===== src/rtl/ffo_scan_sequencer.sv =====
// Drains a request word through a single MSB-priority leading-one detector,
// emitting one bit index per output beat from highest to lowest.
module ffo_scan_sequencer #(
    parameter int WIDTH = 32
) (
    input  logic             clk,
    input  logic             reset,
    input  logic             flush,
    input  logic             in_valid,
    output logic             in_ready,
    input  logic [WIDTH-1:0] in_data,
    output logic             out_valid,
    input  logic             out_ready,
    output logic [4:0]       out_idx,
    output logic             out_last,
    output logic             out_empty,
    output logic [5:0]       out_seq,
    output logic             busy
);
    localparam int IDXW = $clog2(WIDTH);

    typedef enum logic [1:0] {IDLE, SCAN, ZERO} state_t;

    state_t           state_q;
    logic [WIDTH-1:0] mask_q;
    logic [5:0]       seq_q;
    logic             rst_q;
    logic [IDXW-1:0]  ffo_idx;
    logic [WIDTH-1:0] mask_clr;
    logic             mask_last;

    function automatic logic [IDXW-1:0] ffo(input logic [WIDTH-1:0] v);
        logic [IDXW-1:0] r;
        r = '0;
        // Ascending scan: the highest set bit is written last and wins.
        for (int i = 0; i < WIDTH; i++) begin
            if (v[i]) r = IDXW'(i);
        end
        return r;
    endfunction

    always_comb begin
        ffo_idx   = ffo(mask_q);
        mask_clr  = mask_q & ~(WIDTH'(1) << ffo_idx);
        mask_last = (mask_clr == '0);
    end

    // rst_q keeps in_ready low while reset is held, without a path from the reset pin.
    assign in_ready  = (state_q == IDLE) && !rst_q;
    assign out_valid = (state_q == SCAN) || (state_q == ZERO);
    assign out_idx   = (state_q == SCAN) ? ffo_idx : 5'd0;
    assign out_last  = ((state_q == SCAN) && mask_last) || (state_q == ZERO);
    assign out_empty = (state_q == ZERO);
    assign out_seq   = seq_q;
    assign busy      = (state_q != IDLE);

    always_ff @(posedge clk) begin
        if (reset) begin
            state_q <= IDLE;
            mask_q  <= '0;
            seq_q   <= '0;
            rst_q   <= 1'b1;
        end else begin
            rst_q <= 1'b0;
            if (flush) begin
                if (state_q != IDLE) begin
                    state_q <= IDLE;
                    mask_q  <= '0;
                    seq_q   <= '0;
                end
            end else begin
                case (state_q)
                    IDLE: begin
                        if (in_valid && in_ready) begin
                            seq_q <= '0;
                            if (in_data != '0) begin
                                mask_q  <= in_data;
                                state_q <= SCAN;
                            end else begin
                                state_q <= ZERO;
                            end
                        end
                    end
                    SCAN: begin
                        if (out_ready) begin
                            mask_q <= mask_clr;
                            seq_q  <= seq_q + 6'd1;
                            if (mask_last) state_q <= IDLE;
                        end
                    end
                    ZERO: begin
                        if (out_ready) state_q <= IDLE;
                    end
                    default: state_q <= IDLE;
                endcase
            end
        end
    end
endmodule


===== config.mk =====
export PLATFORM = ihp-sg13g2
export DESIGN_NAME = ffo_scan_sequencer
export DESIGN_NICKNAME = d
export VERILOG_FILES = /design/src/rtl/ffo_scan_sequencer.sv
export SDC_FILE = /design/constraint.sdc
export NUM_CORES = 1
export LEC_CHECK = 0
export ABC_AREA = 1
export BUFFER_PORTS_ARGS = -buffer_cell sg13g2_buf_4
export CAP_MARGIN = 25
export CORE_UTILIZATION = 30
export CTS_BUF_LIST = sg13g2_buf_8
export DETAILED_ROUTE_END_ITERATION = 7
export PLACE_DENSITY = 0.51
export SLEW_MARGIN = 20
export SYNTH_ARGS = -nofsm -noshare
export SYNTH_HDL_FRONTEND = slang
export SYNTH_SLANG_ARGS = --single-unit

===== constraint.sdc =====
create_clock -name clk -period 6.32 [get_ports clk]
set_input_delay 0.316 -clock clk [delete_from_list [all_inputs] [get_ports clk]]
set_output_delay 0.316 -clock clk [all_outputs]
set_load 0.05 [all_outputs]

==> summary.md, run 1 <==
| Metric | Value |
|---|---|
| Worst-Skew Late Latency | `0.18 ns` |
| Routability cong. | `approximately 0.5` |
| CTS Buf Count | `9` |
| Post-synth top cells | `88 x nand2_1, 53 x nor2_1, 46 x a21oi_1` |
| Hold buffer count at cts | `0` |
| Largest net degree at the start of global routing | `9` |
| Avg WL per Cell | `24.2 um` |
| Yosys cell types | `23` |
| Final antenna-violating net count | `0` |
| Max VDD drop | `4.91 mV` |
| Pwr Density | `202 mW/mm^2` |
| Worst setup SP type | `register` |
| Yosys warns | `1` |
| Share of the synthesized area in the top cell type | `0.346` |
| Combinational share of power | `0.555` |
| Worst slack, placed | `between 3 and 4 ns` |
| Slowest CP cell | `nand4_1` |
| Worst EP required | `6.00 ns` |
| Max cap viols | `0` |
| Avg Inst Size Synth | `around 12 um^2` |
| Worst EP arrival | `2.82 ns` |
| Int Pwr | `789 uW` |
| Cells after Synth | `491` |
| Vert. Die Dim | `174 um` |
| Top_reg_cell synth | `dfrbpq_1` |
| Core area | `0.0189 mm^2` |
| Routed WL | `14.6 mm` |
| Max-fanout violation count | `0` |
| Reg clk slew, reported paths | `0.03 ns` |
| Antenna Cells | `0` |
| GRT Total Usage | `0.0670` |
| Reg area | `0.00201 mm^2` |
| Row count | `36` |
| CTS root buf | `buf_8` |
| GR Overflow Total | `0` |
| Synthesized flop and latch total | `41` |
| Cts repair resizes | `0` |
| Initial antenna violation count | `0` |
| Largest stage delay on the critical path | `0.28 ns` |
| Cell taking the most area after synthesis | `dfrbpq_1` |
| Drc violations | `0` |
| Die area | `between 0.03 and 0.04 mm^2` |
| Hold Crit Class | `input pin to register` |
| Worst setup path class | `register to primary output` |
| Post-CTS setup buffer count | `0` |
| Tapcells | `0` |
| Mapped Area | `about 0.0058 mm^2` |
| Initial Util | `0.308` |
| CP most frequent cell | `nand2_2` |
| Static leakage | `roughly 0.76 uW` |
| Global-route wire length before repair | `22.9 mm` |
| IO Count | `53` |
| PortBufs | `52` |
| Fin worst setup slack | `3.19 ns` |
| Total Nets Final | `636` |
| Vias in the first global route | `3,621` |
| Share of post-route cells with drive strength above 1 | `0.214` |
| Detailed Place HPWL | `12.2 mm` |
| Count leader, synth | `nand2_1` |
| Clock power frac | `0.129` |
| Fmax | `319 MHz` |
| Synth top area cells | `dfrbpq_1 35%, nand2_1 11%, nand2_2 7.7%, a21oi_1 7.2%, nor2_1 6.6%` |
| Fillers | `1,275` |
| Rel. slew slack | `0.867` |
| Switching power | `between 600 and 700 uW` |
| Die Width | `about 170 um` |
| Status | `finished clean` |
| CTS Sinks | `41` |
| Total Power | `1440 uW` |
| Worst Skew | `0.00632 ns` |
| Deepest clock path buffer count | `2` |
| Slew Viols, Final | `0` |
| Sw frac | `0.453` |
| CTS H-tree depth | `3` |
| Seq pwr share | `0.315` |
| Final Cycle Share | `0.495` |
| Post-synthesis sequential area ratio | `0.346` |
| RSZ-0062 raised after global routing | `no` |
| Tmin final | `3.13 ns` |
| Worst Tran Pin Value | `0.333 ns` |
| Layout area overhead | `22.9%` |
| Nature of the critical path endpoint | `primary output` |
| Multi-input combinational cell area | `0.00331 mm^2` |
| Setup tns final | `0 ns` |
| Vias | `3,419` |
| Vias per inst | `5.66` |
| Max FO, Critical Path | `4` |
| CTS tree | `done` |
| DRT iter0 DRCs | `240` |
| TritonRoute pass-1 iters | `4` |
| Hold Violations, Final | `0` |
| Final-report setup violation count | `0` |
[per-stage QoR]
stage,hold slack [ns],cells,area [um^2],util
6_report,0.291,604,7140,0.378
5_1_grt,0.280,604,7140,0.378
4_1_cts,0.277,604,7140,0.378
3_5_place_dp,0.313,588,6890,0.365
3_3_place_gp,0.299,588,6890,0.365
2_1_floorplan,0.284,531,6100,-
[kinds of logic after synthesis]
kind of cell / share of synthesized area
simple gates: 0.458
flops: 0.346
other cells: 0.00125
buf+inv: 0.0828
compound gates: 0.112
[registers in the layout, summed over array words and instances, names as in the netlist]
signal,count
state_q,2
rst_q,1
out_seq,6
mask_q,32
[layout make-up]
type,count,area share
Clock buffer,9,0.0297
Clock inverter,7,0.00534
Inverter,55,0.0480
Multi-Input combinational cell,375,0.464
Sequential cell,41,0.281
Tie cell,41,0.0417
Timing Repair Buffer,76,0.130
[critical path: cells and delay by family, from the launching register on]
kind,cells,cell delay (ns)
AOI/OAI and AO/OA,2,0.34
buffers and inverters,2,0.20
DFF,1,0.23
and+or+nand+nor,33,1.80
[layout by cell type (no fill, tap or decap)]
master and instances:
buf_1 24, a21oi_2 1, a21o_1 1, nor3_2 1, nor4_1 15, dfrbpq_1 41
nor2b_1 12, nor2b_2 4, tiehi 41, a21oi_1 46, nor3_1 15, inv_1 50
or3_1 1, buf_8 9, nor2_2 9, nand2b_1 15, nand2_2 41, nor2_1 53
buf_4 52, inv_4 6, o21ai_1 23, inv_2 6, nand4_1 8, nand3_1 42
nand2_1 88
[power by group through the flow]
stage               registers (uW)  logic, uW  clock network [uW]
floorplan                      448        582                   0
global placement               458        799                   0
detailed placement             459        788                   0
CTS                            455        792                 193
global route                   461        874                 205
finish                         455        801                 186
[layer usage]
layer	wire length, um	global-route usage	part of all wire	vias to the layer above
Metal5	51	0	0.0035	-
Metal4	547	0.00179	0.037	3
Metal3	6980	0.113	0.48	64
Metal2	7030	0.158	0.48	1546
Metal1	-	-	-	1806
[path summary, 6_finish.rpt]
path / depth (start not counted) / end / slack [ns] / startpoint
max: 37 / out_last / 3.19 / mask_q[2]$_SDFFE_PP0P_
min: 2 / out_seq[0]$_SDFFE_PP0P_ / 0.29 / reset
max reg2reg: 39 / state_q[1]$_SDFFE_PP0P_ / 3.57 / mask_q[2]$_SDFFE_PP0P_
min reg2reg: 2 / out_seq[5]$_SDFFE_PP0P_ / 0.31 / out_seq[5]$_SDFFE_PP0P_
Power figures use the tool's default switching activity.
==> run 2, diff against run 1 <==
clock period = 3.2 ns   (was 6.32 ns; I/O delays follow)
==> summary.md, run 2 (same netlist as run 1, synthesis figures left out) <==
| Metric | Value |
|---|---|
| GRT Total Usage | `0.0671 (about the same)` |
| Post-Layout Cell Count | `605 (+0.17%)` |
| Tapcells | `0 (unchanged)` |
| Row count | `36 (unchanged)` |
| Nature of the critical path endpoint | `primary output` |
| Max FFs per register | `32 (unchanged)` |
| Routed WL | `14.7 mm (+0.92%)` |
| Worst EP required | `3.04 ns (-2.96 ns)` |
| IO Count | `53 (unchanged)` |
| Reg area | `0.00201 mm^2 (unchanged)` |
| Post-CTS setup buffer count | `0 (unchanged)` |
| Pwr Density | `400 mW/mm^2 (+98%)` |
| Routability cong. | `0.520 (+0.99%)` |
| PortBufs | `52 (unchanged)` |
| Max FO, Critical Path | `4 (unchanged)` |
| CTS Sinks | `41 (unchanged)` |
| Global-route wire length before repair | `23.0 mm (+0.19%)` |
| Most common cell after layout, fill and taps aside | `nand2_1` |
| Hold Crit Class | `input pin to register` |
| Worst setup SP type | `register` |
| Rel. slew slack | `0.863 (-0.00445)` |
| Drc violations | `0 (unchanged)` |
| Hold buffer count at cts | `0 (unchanged)` |
| Setup tns final | `0 ns (unchanged)` |
| Fin area | `0.00716 mm^2 (+0.23%)` |
| Total Nets Final | `637 (+0.16%)` |
| Avg WL per Cell | `24.4 um (+0.76%)` |
| Max VDD drop | `12.9 mV (+160%)` |
| Vias in the first global route | `3,540 (-2.2%)` |
| Vias | `3,451 (+0.94%)` |
| CTS tree | `done` |
| Max cap viols | `0 (unchanged)` |
| Placed insts | `588 (unchanged)` |
| Die Width | `174 um (unchanged)` |
| Commonest non-fill, non-tap cells in the layout | `88 x nand2_1, 53 x nor2_1, 53 x buf_4, 50 x inv_1, 46 x a21oi_1` |
| Largest Register | `mask_q` |
| Slew Viols, Final | `0 (unchanged)` |
| Reg clk slew, reported paths | `0.03 ns (about the same)` |
| Antenna Cells | `0 (unchanged)` |
| CTS Buf Count | `9 (unchanged)` |
| Hold Violations, Final | `0 (unchanged)` |
| DRT iter0 DRCs | `192 (-20%)` |
| TritonRoute pass-1 iters | `4 (unchanged)` |
| Initial antenna violation count | `0 (unchanged)` |
| Worst-Skew Late Latency | `0.17 ns (about the same)` |
| Fmax | `351 MHz` |
| Largest net degree at the start of global routing | `9 (unchanged)` |
| CTS root buf | `buf_8` |
| Largest stage delay on the critical path | `0.23 ns (-0.05 ns)` |
| Vias per inst | `5.70 (+0.77%)` |
| Worst Tran Pin Value | `0.344 ns (+0.0112 ns)` |
| Placed inst area | `0.00689 mm^2 (about the same)` |
| Fillers | `1,307 (+2.5%)` |
| Vert. Die Dim | `174 um (unchanged)` |
| Static leakage | `0.748 uW (-1.2%)` |
| Share of post-route cells with drive strength above 1 | `0.217 (+0.00295)` |
| Layout area overhead | `23.2%` |
| CTS H-tree depth | `3 (unchanged)` |
| RSZ-0062 raised after global routing | `no` |
| GR Overflow Total | `0 (unchanged)` |
| Worst EP arrival | `2.69 ns (-0.13 ns)` |
| Cts repair resizes | `0 (unchanged)` |
| Status | `finished clean` |
| Die area | `0.0303 mm^2 (unchanged)` |
| Min Hold Slack | `0.142 ns (-0.149 ns)` |
| Worst Skew | `0.00319 ns (-0.00313 ns)` |
| Worst setup path class | `register to primary output` |
| Core area | `0.0189 mm^2 (unchanged)` |
| Multi-input combinational cell area | `0.00331 mm^2 (unchanged)` |
| Slowest CP cell | `dfrbpq_1` |
| Tmin final | `around 2.8 ns` |
| CP most frequent cell | `nand2_2` |
| Final Cycle Share | `0.890` |
| Deepest clock path buffer count | `2 (unchanged)` |
| Detailed Place HPWL | `12.4 mm (+1.2%)` |
| Final-report setup violation count | `0 (unchanged)` |
| Initial Util | `0.308 (unchanged)` |
| Max-fanout violation count | `0 (unchanged)` |
| Final antenna-violating net count | `0 (unchanged)` |
## run 2: cell types whose count changed in the layout (fill, tap and decap cells not counted), sizes merged
cell | previous run | this run
buf | 85 | 86
## run 2: metal layers
metal | track usage | wire length [um] | vias to the layer above
Metal1 | - | - | 1809
Metal2 | 0.160 | 7050 | 1576
Metal3 | 0.113 | 7170 | 66
Metal4 | 0 | 528 | 0
Metal5 | 0 | 0 | -
## run 2: final timing paths
kind,from,end,slack (ns),cells past startpoint
setup / recovery,mask_q[1]$_SDFFE_PP0P_,out_last,0.35,38
hold reg to reg,out_seq[5]$_SDFFE_PP0P_,out_seq[5]$_SDFFE_PP0P_,0.31,2
setup reg to reg,mask_q[1]$_SDFFE_PP0P_,state_q[1]$_SDFFE_PP0P_,0.57,40
hold / removal,reset,out_seq[0]$_SDFFE_PP0P_,0.14,2
## run 2: critical path, delay by kind of cell, from the launching register on
kind / cells / cell delay, ns
DFF: 1 / 0.23
buffers and inverters: 1 / 0.16
and+or+nand+nor: 36 / 1.97
AOI/OAI and AO/OA: 1 / 0.10
## run 2: cell type report
| class | count | share of cell area |
|---|---|---|
| multi-input cells | 375 | 0.463 |
| tie cells | 41 | 0.0416 |
| inverters | 55 | 0.0479 |
| flip-flops and latches | 41 | 0.281 |
| repair buffers | 77 | 0.132 |
| clock inverters | 7 | 0.00532 |
| clock buffers | 9 | 0.0297 |
## run 2: per-stage QoR
stage	utilization	worst slack, ns	total power [uW]
floorplan	-	0.741	2030
global placement	0.365	0.396	2480
detailed placement	0.365	0.429	2470
CTS	0.378	0.217	2850
global route	0.379	0.0288	3080
finish	0.379	0.353	2860
## run 2: report_power, final
group	internal, uW	switching [uW]
Combinational	529	1070
Clock	213	151
Sequential	832	66.3
==> run 3, diff against run 2 <==
BUFFER_PORTS_ARGS = -buffer_cell sg13g2_buf_2   (was -buffer_cell sg13g2_buf_4)
CORE_MARGIN = 20   (was default)
CTS_CLUSTER_DIAMETER = 30   (was default)
==> summary.md, run 3 (same netlist as run 1, synthesis figures left out) <==
| Metric | Value |
|---|---|
| Status | `finished clean` |
| Fmax | `346 MHz (-1.4%)` |
| R2R setup slack | `0.55 ns (-0.02 ns)` |
| CTS H-tree depth | `3 (unchanged)` |
| CP most frequent cell | `nand2_2` |
| Worst reg2reg endpoint | `state_q[1]$_SDFFE_PP0P_` |
| Endpoint, Worst Hold | `rst_q$_DFF_P_` |
| Drc violations | `0 (unchanged)` |
| Antenna Cells | `0 (unchanged)` |
| Largest net degree at the start of global routing | `9 (unchanged)` |
| IO Count | `53 (unchanged)` |
| Row count | `36 (unchanged)` |
| Deepest clock path buffer count | `2 (unchanged)` |
| CTS Buf Count | `9 (unchanged)` |
| Rel. slew slack | `0.855 (-0.00775)` |
| Cts repair resizes | `0 (unchanged)` |
| Worst Tran Pin Value | `0.363 ns (+0.0194 ns)` |
| Max-fanout violation count | `0 (unchanged)` |
| Total Nets Final | `638 (+0.16%)` |
| Max FO, Critical Path | `4 (unchanged)` |
| Initial antenna violation count | `0 (unchanged)` |
| Critical R2R Launch | `mask_q[2]$_SDFFE_PP0P_` |
| Core area | `0.0189 mm^2 (unchanged)` |
| Worst Skew | `0.00616 ns (+0.00297 ns)` |
| Fin area | `0.00688 mm^2 (-3.9%)` |
| PortBufs | `52 (unchanged)` |
| CTS tree | `done` |
| Setup tns final | `0 ns (unchanged)` |
| Worst setup SP type | `register` |
| Worst EP required | `3.04 ns (about the same)` |
| Die area | `0.0321 mm^2 (+5.8%)` |
| CTS Sinks | `41 (unchanged)` |
| Avg WL per Cell | `24.8 um (+1.6%)` |
| Global-route wire length before repair | `23.1 mm (+0.78%)` |
| GRT Total Usage | `0.0644 (-0.00271)` |
| Worst setup path class | `register to primary output` |
| TritonRoute pass-1 iters | `4 (unchanged)` |
| Reg clk slew, reported paths | `0.03 ns (about the same)` |
| Commonest non-fill, non-tap cells in the layout | `88 x nand2_1, 53 x nor2_1, 53 x buf_2, 50 x inv_1, 46 x a21oi_1` |
| Min-delay src | `reset` |
| Max FFs per register | `32 (unchanged)` |
| Static leakage | `0.765 uW (+2.3%)` |
| Reg area | `0.00201 mm^2 (unchanged)` |
| Final Cycle Share | `0.902 (+0.0122)` |
| Worst-Skew Late Latency | `0.18 ns (about the same)` |
| Max cap viols | `0 (unchanged)` |
| Die Width | `179 um (+2.9%)` |
| Largest Register | `mask_q` |
| Hold Crit Class | `input pin to register` |
| DRT iter0 DRCs | `189 (-1.6%)` |
| Nature of the critical path endpoint | `primary output` |
| Fillers | `1,302 (-0.38%)` |
| Pwr Density | `415 mW/mm^2 (+3.8%)` |
| Max VDD drop | `15.0 mV (+17%)` |
| Slowest CP cell | `dfrbpq_1` |
| Final antenna-violating net count | `0 (unchanged)` |
| Routability cong. | `0.501 (-3.7%)` |
| Vias per inst | `5.72 (+0.21%)` |
| Tmin final | `2.89 ns (+0.0390 ns)` |
| GR Overflow Total | `0 (unchanged)` |
| Largest stage delay on the critical path | `0.23 ns (about the same)` |
| Share of post-route cells with drive strength above 1 | `0.216 (-0.000357)` |
| Routed WL | `15.0 mm (+1.7%)` |
| Metal2 Wirelength | `7.59 mm (+7.7%)` |
| Vias | `3,464 (+0.38%)` |
| CTS root buf | `buf_8` |
| Total Power | `2860 uW (-0.21%)` |
| Worst EP arrival | `2.73 ns (+0.04 ns)` |
| Layout area overhead | `18.5%` |
| Placed inst area | `0.00661 mm^2 (-4.1%)` |
| Hold Violations, Final | `0 (unchanged)` |
| Detailed Place HPWL | `12.3 mm (about the same)` |
| Vias in the first global route | `3,568 (+0.79%)` |
| Routed length on Metal4 | `471 um (-11%)` |
| Most common cell after layout, fill and taps aside | `nand2_1` |
| Tapcells | `0 (unchanged)` |
| R2R depth | `41 (+2.5%)` |
| Routed Metal3 length | `6.94 mm (-3.2%)` |
| RSZ-0062 raised after global routing | `no` |
| Final-report setup violation count | `0 (unchanged)` |
| Slew Viols, Final | `0 (unchanged)` |
| Hold Path Stages | `1 (-1)` |
| Initial Util | `0.308 (unchanged)` |
| Multi-input combinational cell area | `0.00331 mm^2 (unchanged)` |
| Vert. Die Dim | `179 um (+2.9%)` |
-- run 3: cell types whose count changed in the layout (fill, tap and decap cells not counted), sizes merged --
cell and change:
buf +1
-- run 3: worst max-delay path by stage --
| stage | startpoint | end | slack [ns] | depth (start not counted) |
|---|---|---|---|---|
| 2_1_floorplan | mask_q[2]$_SDFFE_PP0P_ | out_last | 0.74 | 38 |
| 3_3_place_gp | mask_q[2]$_SDFFE_PP0P_ | out_last | 0.40 | 37 |
| 3_5_place_dp | mask_q[2]$_SDFFE_PP0P_ | out_last | 0.42 | 37 |
| 4_1_cts | mask_q[2]$_SDFFE_PP0P_ | out_last | 0.20 | 37 |
| 5_1_grt | mask_q[2]$_SDFFE_PP0P_ | out_last | 0.06 | 39 |
| 6_report | mask_q[2]$_SDFFE_PP0P_ | out_last | 0.31 | 39 |
-- run 3: final cells by class --
class                   count  share of cell area
multi-input cells         375               0.481
flip-flops and latches     41               0.292
repair buffers             78              0.0973
inverters                  55              0.0498
tie cells                  41              0.0432
clock buffers               9              0.0308
clock inverters             7             0.00554
-- run 3: power breakdown --
| group | internal, uW | switching (uW) |
|---|---|---|
| Sequential | 831 | 66.7 |
| Combinational | 505 | 1080 |
| Clock | 214 | 163 |
| Total | 1550 | 1310 |
-- run 3: stage by stage --
step | util | instances | hold slack [ns] | setup WS [ns]
3_5_place_dp | 0.350 | 588 | 0.311 | 0.416
6_report | 0.365 | 606 | 0.121 | 0.314
5_1_grt | 0.365 | 606 | 0.109 | 0.0556
3_3_place_gp | 0.350 | 588 | 0.293 | 0.405
2_1_floorplan | - | 531 | 0.192 | 0.741
4_1_cts | 0.363 | 604 | 0.117 | 0.199
-- run 3: worst max-delay path, delay by kind of cell, from the launching register on --
kind / cells / cell delay (ns)
and+or+nand+nor: 35 / 1.87
DFF: 1 / 0.23
buffers and inverters: 2 / 0.21
AOI/OAI and AO/OA: 2 / 0.21
-- run 3: what timing repair did --
item / CTS / global route
setup buffers: 0 / 2
setup endpoints to repair: 0 / 1
hold buffers: 0 / 0
-- run 3: routing by layer --
metal,up-vias,GRT usage,part of all wire
Metal2,1580,0.154,0.51
Metal5,-,0,0
Metal3,72,0.107,0.46
Metal1,1812,-,-
Metal4,0,0.000997,0.031
